--- config.mk ---
export PLATFORM = asap7
export DESIGN_NAME = microcode_sequencer_flat
export DESIGN_NICKNAME = d
export VERILOG_FILES = /design/src/rtl/microcode_sequencer_if.sv /design/src/rtl/microcode_sequencer.sv /design/src/flat_wrapper.sv
export SDC_FILE = /design/constraint.sdc
export NUM_CORES = 1
export LEC_CHECK = 0
export CORE_MARGIN = 1
export CORE_UTILIZATION = 50
export CORNER = TC
export DETAILED_ROUTE_END_ITERATION = 10
export DONT_BUFFER_PORTS = 1
export PLACE_DENSITY = 0.74
export SETUP_SLACK_MARGIN = 20.0
export SLEW_MARGIN = 20
export SYNTH_ARGS = -nofsm -noshare
export SYNTH_HDL_FRONTEND = slang
export SYNTH_SLANG_ARGS = --single-unit
--- constraint.sdc ---
# times in ps, capacitances in fF
create_clock -name clk -period 450 [get_ports clk]
set_clock_uncertainty 5 [all_clocks]
set_input_delay 90 -clock clk [delete_from_list [all_inputs] [get_ports clk]]
set_output_delay 90 -clock clk [all_outputs]
set_load 1 [all_outputs]
--- src/rtl/microcode_sequencer_if.sv ---
// Control-store handshake between the microcode sequencer and the datapath/ROM side.
interface microcode_sequencer_if #(parameter int CNT_W = 32);
  logic [1:0]       addrctl;
  logic [5:0]       opcode;
  logic             stall;
  logic [3:0]       state;
  logic             illegal_op;
  logic             fault;
  logic [5:0]       bad_opcode;
  logic [CNT_W-1:0] instr_count;
  logic [CNT_W-1:0] cycle_count;

  modport master (
    output addrctl, opcode, stall,
    input  state, illegal_op, fault, bad_opcode, instr_count, cycle_count
  );

  modport slave (
    input  addrctl, opcode, stall,
    output state, illegal_op, fault, bad_opcode, instr_count, cycle_count
  );
endinterface

--- src/rtl/microcode_sequencer.sv ---
// Next-microaddress sequencer: fetch/dispatch/increment selection, stall hold,
// illegal-opcode trapping and retired-instruction/cycle counters.
module microcode_sequencer #(
  parameter int         CNT_W    = 32,
  parameter logic [5:0] OP_RTYPE = 6'h00,
  parameter logic [5:0] OP_LW    = 6'h23,
  parameter logic [5:0] OP_SW    = 6'h2B,
  parameter logic [5:0] OP_BEQ   = 6'h04,
  parameter logic [5:0] OP_J     = 6'h02
) (
  input logic                  clk,
  input logic                  reset,
  microcode_sequencer_if.slave bus
);

  typedef enum logic [3:0] {
    FETCH   = 4'd0,
    DECODE  = 4'd1,
    MEMADR  = 4'd2,
    MEMRD   = 4'd3,
    MEMWB   = 4'd4,
    MEMWR   = 4'd5,
    RTYPEEX = 4'd6,
    RTYPEWB = 4'd7,
    BEQEX   = 4'd8,
    JEX     = 4'd9
  } ustate_e;

  localparam logic [CNT_W-1:0] ONE = CNT_W'(1);

  ustate_e          state_q, state_d;
  logic             illegal_q, illegal_d;
  logic             fault_q, fault_d;
  logic [5:0]       bad_q, bad_d;
  logic [CNT_W-1:0] icnt_q, icnt_d;
  logic [CNT_W-1:0] ccnt_q, ccnt_d;
  logic             miss;

  always_comb begin
    state_d   = state_q;
    illegal_d = 1'b0;
    fault_d   = fault_q;
    bad_d     = bad_q;
    icnt_d    = icnt_q;
    ccnt_d    = ccnt_q + ONE;
    miss      = 1'b0;
    if (!bus.stall) begin
      // Encodings 10-15 are unreachable in normal operation; trap them outright.
      if (state_q > JEX) begin
        miss = 1'b1;
      end else begin
        case (bus.addrctl)
          2'b00: begin
            state_d = FETCH;
            if (state_q != FETCH) icnt_d = icnt_q + ONE;
          end
          2'b01: begin
            if      (bus.opcode == OP_RTYPE) state_d = RTYPEEX;
            else if (bus.opcode == OP_LW)    state_d = MEMADR;
            else if (bus.opcode == OP_SW)    state_d = MEMADR;
            else if (bus.opcode == OP_BEQ)   state_d = BEQEX;
            else if (bus.opcode == OP_J)     state_d = JEX;
            else                             miss    = 1'b1;
          end
          2'b10: begin
            if      (bus.opcode == OP_LW) state_d = MEMRD;
            else if (bus.opcode == OP_SW) state_d = MEMWR;
            else                          miss    = 1'b1;
          end
          default: begin
            if (state_q == JEX) miss = 1'b1;
            else                state_d = ustate_e'(state_q + 4'd1);
          end
        endcase
      end
      if (miss) begin
        state_d   = FETCH;
        illegal_d = 1'b1;
        fault_d   = 1'b1;
        bad_d     = bus.opcode;
        icnt_d    = icnt_q;
      end
    end
  end

  always_ff @(posedge clk) begin
    if (reset) begin
      state_q   <= FETCH;
      illegal_q <= 1'b0;
      fault_q   <= 1'b0;
      bad_q     <= 6'h00;
      icnt_q    <= '0;
      ccnt_q    <= '0;
    end else begin
      state_q   <= state_d;
      illegal_q <= illegal_d;
      fault_q   <= fault_d;
      bad_q     <= bad_d;
      icnt_q    <= icnt_d;
      ccnt_q    <= ccnt_d;
    end
  end

  assign bus.state       = state_q;
  assign bus.illegal_op  = illegal_q;
  assign bus.fault       = fault_q;
  assign bus.bad_opcode  = bad_q;
  assign bus.instr_count = icnt_q;
  assign bus.cycle_count = ccnt_q;

endmodule

--- src/flat_wrapper.sv ---
// flat-port wrapper written by rule: the top's interface ports become plain ports
module microcode_sequencer_flat 
#(
  parameter int         CNT_W    = 32,
  parameter logic [5:0] OP_RTYPE = 6'h00,
  parameter logic [5:0] OP_LW    = 6'h23,
  parameter logic [5:0] OP_SW    = 6'h2B,
  parameter logic [5:0] OP_BEQ   = 6'h04,
  parameter logic [5:0] OP_J     = 6'h02
)
  (clk, reset, bus_addrctl, bus_opcode, bus_stall, bus_state, bus_illegal_op, bus_fault, bus_bad_opcode, bus_instr_count, bus_cycle_count);
  microcode_sequencer_if #(.CNT_W(CNT_W)) bus_i ();
  input logic clk;
  input logic reset;
  input wire logic [$bits(bus_i.addrctl)-1:0] bus_addrctl;
  input wire logic [$bits(bus_i.opcode)-1:0] bus_opcode;
  input wire logic [$bits(bus_i.stall)-1:0] bus_stall;
  output wire logic [$bits(bus_i.state)-1:0] bus_state;
  output wire logic [$bits(bus_i.illegal_op)-1:0] bus_illegal_op;
  output wire logic [$bits(bus_i.fault)-1:0] bus_fault;
  output wire logic [$bits(bus_i.bad_opcode)-1:0] bus_bad_opcode;
  output wire logic [$bits(bus_i.instr_count)-1:0] bus_instr_count;
  output wire logic [$bits(bus_i.cycle_count)-1:0] bus_cycle_count;
  assign bus_i.addrctl = bus_addrctl;
  assign bus_i.opcode = bus_opcode;
  assign bus_i.stall = bus_stall;
  assign bus_state = bus_i.state;
  assign bus_illegal_op = bus_i.illegal_op;
  assign bus_fault = bus_i.fault;
  assign bus_bad_opcode = bus_i.bad_opcode;
  assign bus_instr_count = bus_i.instr_count;
  assign bus_cycle_count = bus_i.cycle_count;
  microcode_sequencer #(.CNT_W(CNT_W), .OP_RTYPE(OP_RTYPE), .OP_LW(OP_LW), .OP_SW(OP_SW), .OP_BEQ(OP_BEQ), .OP_J(OP_J)) u_core (.clk(clk), .reset(reset), .bus(bus_i));
endmodule
==> key figures <==
Timing
  – Max Freq: 2590 MHz
  – Unrepaired setup endpoints after global routing: no
  – Final hold vios: 0
  – Measured slew at the worst slew-check pin: between 200 and 250 ps
  – Minimum clock period: 386 ps
  – Setup Viol. Count Final: 0
  – Slew HR: about a quarter
  – Period utilization: 85.7%
  – Final Slew Violations: 0
  – Setup TNS: 0 ps

Yosys
  – Synth Area per Inst: about 0.12 µm²
  – Post-synth ARST share: 0%
  – Register area share after synthesis: 40.9%
  – Dominant synthesized flop cell: DFFHQNx1
  – Post-synthesis cell area: 54.2 µm²
  – Yosys warnings: 1
  – Yosys cell types: 26
  – Post-synthesis register bit count: 76
  – Synthesized Nets: roughly 450
  – Mapped Cells: about 440

Placed design
  – Placed cells: 499
  – PortBufs: 0
  – Routability cong.: 0.538
  – Hpwl dp: between 600 and 700 µm

Routing
  – Vias: 3690
  – Via density: 7.15
  – Initial drt markers: 103
  – DR WL M3: about 430 µm
  – Drt drc: 0
  – Drt first pass iters: 3
  – DRT Wirelength: 947 µm
  – DR top layer: M5
  – Avg WL per Cell: approximately 1.8 µm
  – DRT M2 WL: about 350 µm
  – Final ANT Viol Nets: 0
  – M4 WL post-DR: ~120 µm

Worst setup path
  – Critical path's top delay family: simple AND/OR/NAND/NOR gates
  – Reg-to-Reg Start: u_core.bus.instr_count[1]
  – Arrival time worst endpoint: between 400 and 500 ps
  – Critical Path Start: u_core.bus.instr_count[1]
  – Crit. End Element: register
  – CP max stage cell: DFFHQNx1
  – Crit Path Category: reg -> reg
  – Crit path depth: 6
  – CP startpoint kind: register
  – CP cell instances: OR5x1 > OR5x1 > OR4x1 > OR3x1 > OR4x1 > AND3x2
  – Critical Path RT: 506 ps
  – CP peak stage delay: roughly 75 ps
  – CP Max Fanout: 8
  – CP endpoint: u_core.bus.instr_count[25]
  – Path depth of the worst reg2reg path: 6
  – Reg2reg setup slack: between 60 and 70 ps
  – Reg-to-Reg End: u_core.bus.instr_count[25]
  – Worst Path Buf+Inv: 0

Run
  – Max cap viols: 0

Clock tree
  – Max Buffers Root-to-Sink: 2
  – Clk slew on worst S/H paths: 38 ps
  – Root buffer cell: BUFx2
  – CTS Buf Count: 9
  – Clock Latency Late Sink: roughly 66 ps
  – CTS sink count: 76
  – H-tree Lvls: 3
  – Post-CTS setup buffers: 0
  – CTS tree: done

Cells and area
  – Fillers: approximately 560
  – Share of cells above drive strength 1: 20.9%
  – N_diodes: 0
  – Fin cells: roughly 520
  – Layout area overhead: 5.62%
  – Fin nets: 446

Floorplan
  – Die Footprint: between 150 and 200 µm²
  – Total core area: 106 µm²
  – Rows: 38
  – Die Width: between 10 and 15 µm
  – Starting Density: between 50 and 60%
  – I/O Pins: 87
  – Die span in y: 12.4 µm

GRT
  – Gr usage total: 7.64%
  – Pin count of the biggest net entering global routing: 71
  – Global-route wire length before repair: about 1500 µm
  – Vias in the first global route: 3472
  – Remaining Overflow, GRT: 0

Power and ir drop
  – Leakage: 0.0496 µW
  – Power Density: 6380 nW/µm²
  – Maximum VDD drop: 0.00234 V

Run status
  – Outcome: finished, final reports clean

Worst hold path
  – Hold Path Class: in -> reg
area by class of cell:
type | instances | area [µm²] | share of cell area [%]
Multi-Input combinational cell | 262 | 27.1 | 47.3
Clock inverter | 1 | 0.0729 | 0.127
Inverter | 83 | 3.65 | 6.37
Clock buffer | 15 | 1.81 | 3.16
Tap cell | 76 | 2.22 | 3.87
Timing Repair Buffer | 3 | 0.248 | 0.433
Sequential cell | 76 | 22.2 | 38.7
per-stage QoR:
stage | setup slack [ps] | instance area [µm²] | power, µW | util, % | hold WS, ps
3_3_place_gp | 83.2 | 55.3 | 234 | 52.0 | 50.2
4_1_cts | 67.1 | 57.2 | 366 | 53.7 | 2.52
3_5_place_dp | 75.7 | 55.3 | 234 | 52.0 | 50.5
6_report | 64.2 | 57.2 | 365 | 53.8 | 10.1
2_1_floorplan | 87.6 | 54.2 | 234 | - | 47.1
5_1_grt | 60.1 | 57.2 | 375 | 53.8 | 1.58
worst min-delay path by stage:
stage,slack [ps],depth (start not counted),to,start
2_1_floorplan,47,1,u_core.bus.fault,u_core.bus.fault
3_3_place_gp,50,1,u_core.bus.fault,u_core.bus.fault
3_5_place_dp,50,1,u_core.bus.fault,u_core.bus.fault
4_1_cts,3,1,u_core.bus.fault,reset
5_1_grt,2,1,u_core.bus.illegal_op,reset
6_report,10,1,u_core.bus.cycle_count[14],reset
registers in the layout, summed over array words and instances (netlist names):
name / cells
u_core.bus.instr_count: 32
u_core.bus.bad_opcode: 6
u_core.bus.cycle_count: 32
u_core.bus.fault: 1
u_core.bus.state: 4
u_core.bus.illegal_op: 1
Yosys cell counts (2+ instances only):
master,number,area [µm²]
DFFHQNx1,76,22.2
OR5x1,14,1.63
AND2x2,17,1.49
OA211x2,14,1.63
OAI21x1,17,1.98
AO32x1,2,0.233
OR3x1,30,2.62
OR2x2,12,1.05
NOR3x1,4,0.642
AND3x2,3,0.306
OA21x2,6,0.612
AND4x1,4,0.408
AO31x2,4,0.933
BUFx2,16,1.17
AND3x1,37,3.24
INVx1,83,3.63
AOI21x1,3,0.350
OR4x1,24,2.45
AO21x1,9,0.787
NAND2x1,37,3.24
XNOR2x2,15,2.41
NOR2x1,7,0.612
per-layer routing:
metal,vias up,global-route usage (%)
M1,1463,-
M3,229,14.3
M2,1952,16.4
M7,-,0
M6,0,0
M4,46,3.87
M5,0,3.13
power breakdown:
part	internal, µW	total (µW)	switching (µW)
Combinational	9.04	20.3	11.2
Sequential	202	204	2.70
Clock	71.5	140	68.8
cells in the final DEF, fill, tap and decap left out, drive strengths merged, types with 6 or more instances in the layout:
| master | Yosys | final |
|---|---|---|
| OA21 | 6 | 6 |
| DFFHQN | 76 | 76 |
| AND3 | 40 | 40 |
| BUF | 17 | 18 |
| AO21 | 9 | 9 |
| OR4 | 24 | 24 |
| OAI21 | 17 | 17 |
| OR3 | 30 | 30 |
| INV | 83 | 84 |
| AND2 | 17 | 17 |
| NOR2 | 7 | 7 |
| NAND2 | 37 | 37 |
| XNOR2 | 15 | 15 |
| OR2 | 12 | 12 |
| OA211 | 14 | 14 |
| OR5 | 14 | 14 |
cells by family after synthesis:
family | count (synthesis) | synth area share, %
compound gates | 56 | 12.3
xor+xnor | 16 | 4.74
buf+inv | 100 | 9.12
flops | 76 | 40.9
simple gates | 190 | 32.9
what timing repair did:
item                                   in CTS  in global routing
hold buffers                                0                  1
gates resized for setup                     0                  0
setup endpoints to repair                   0                  0
endpoints found under the hold margin       0                  2
worst register-to-register path: stages (launching register included):
cell      delay (ps)
DFFHQNx1          75
OR5x1             59
OR5x1             71
OR4x1             51
OR3x1             55
OR4x1             47
AND3x2            19
Power figures use the tool's default switching activity.
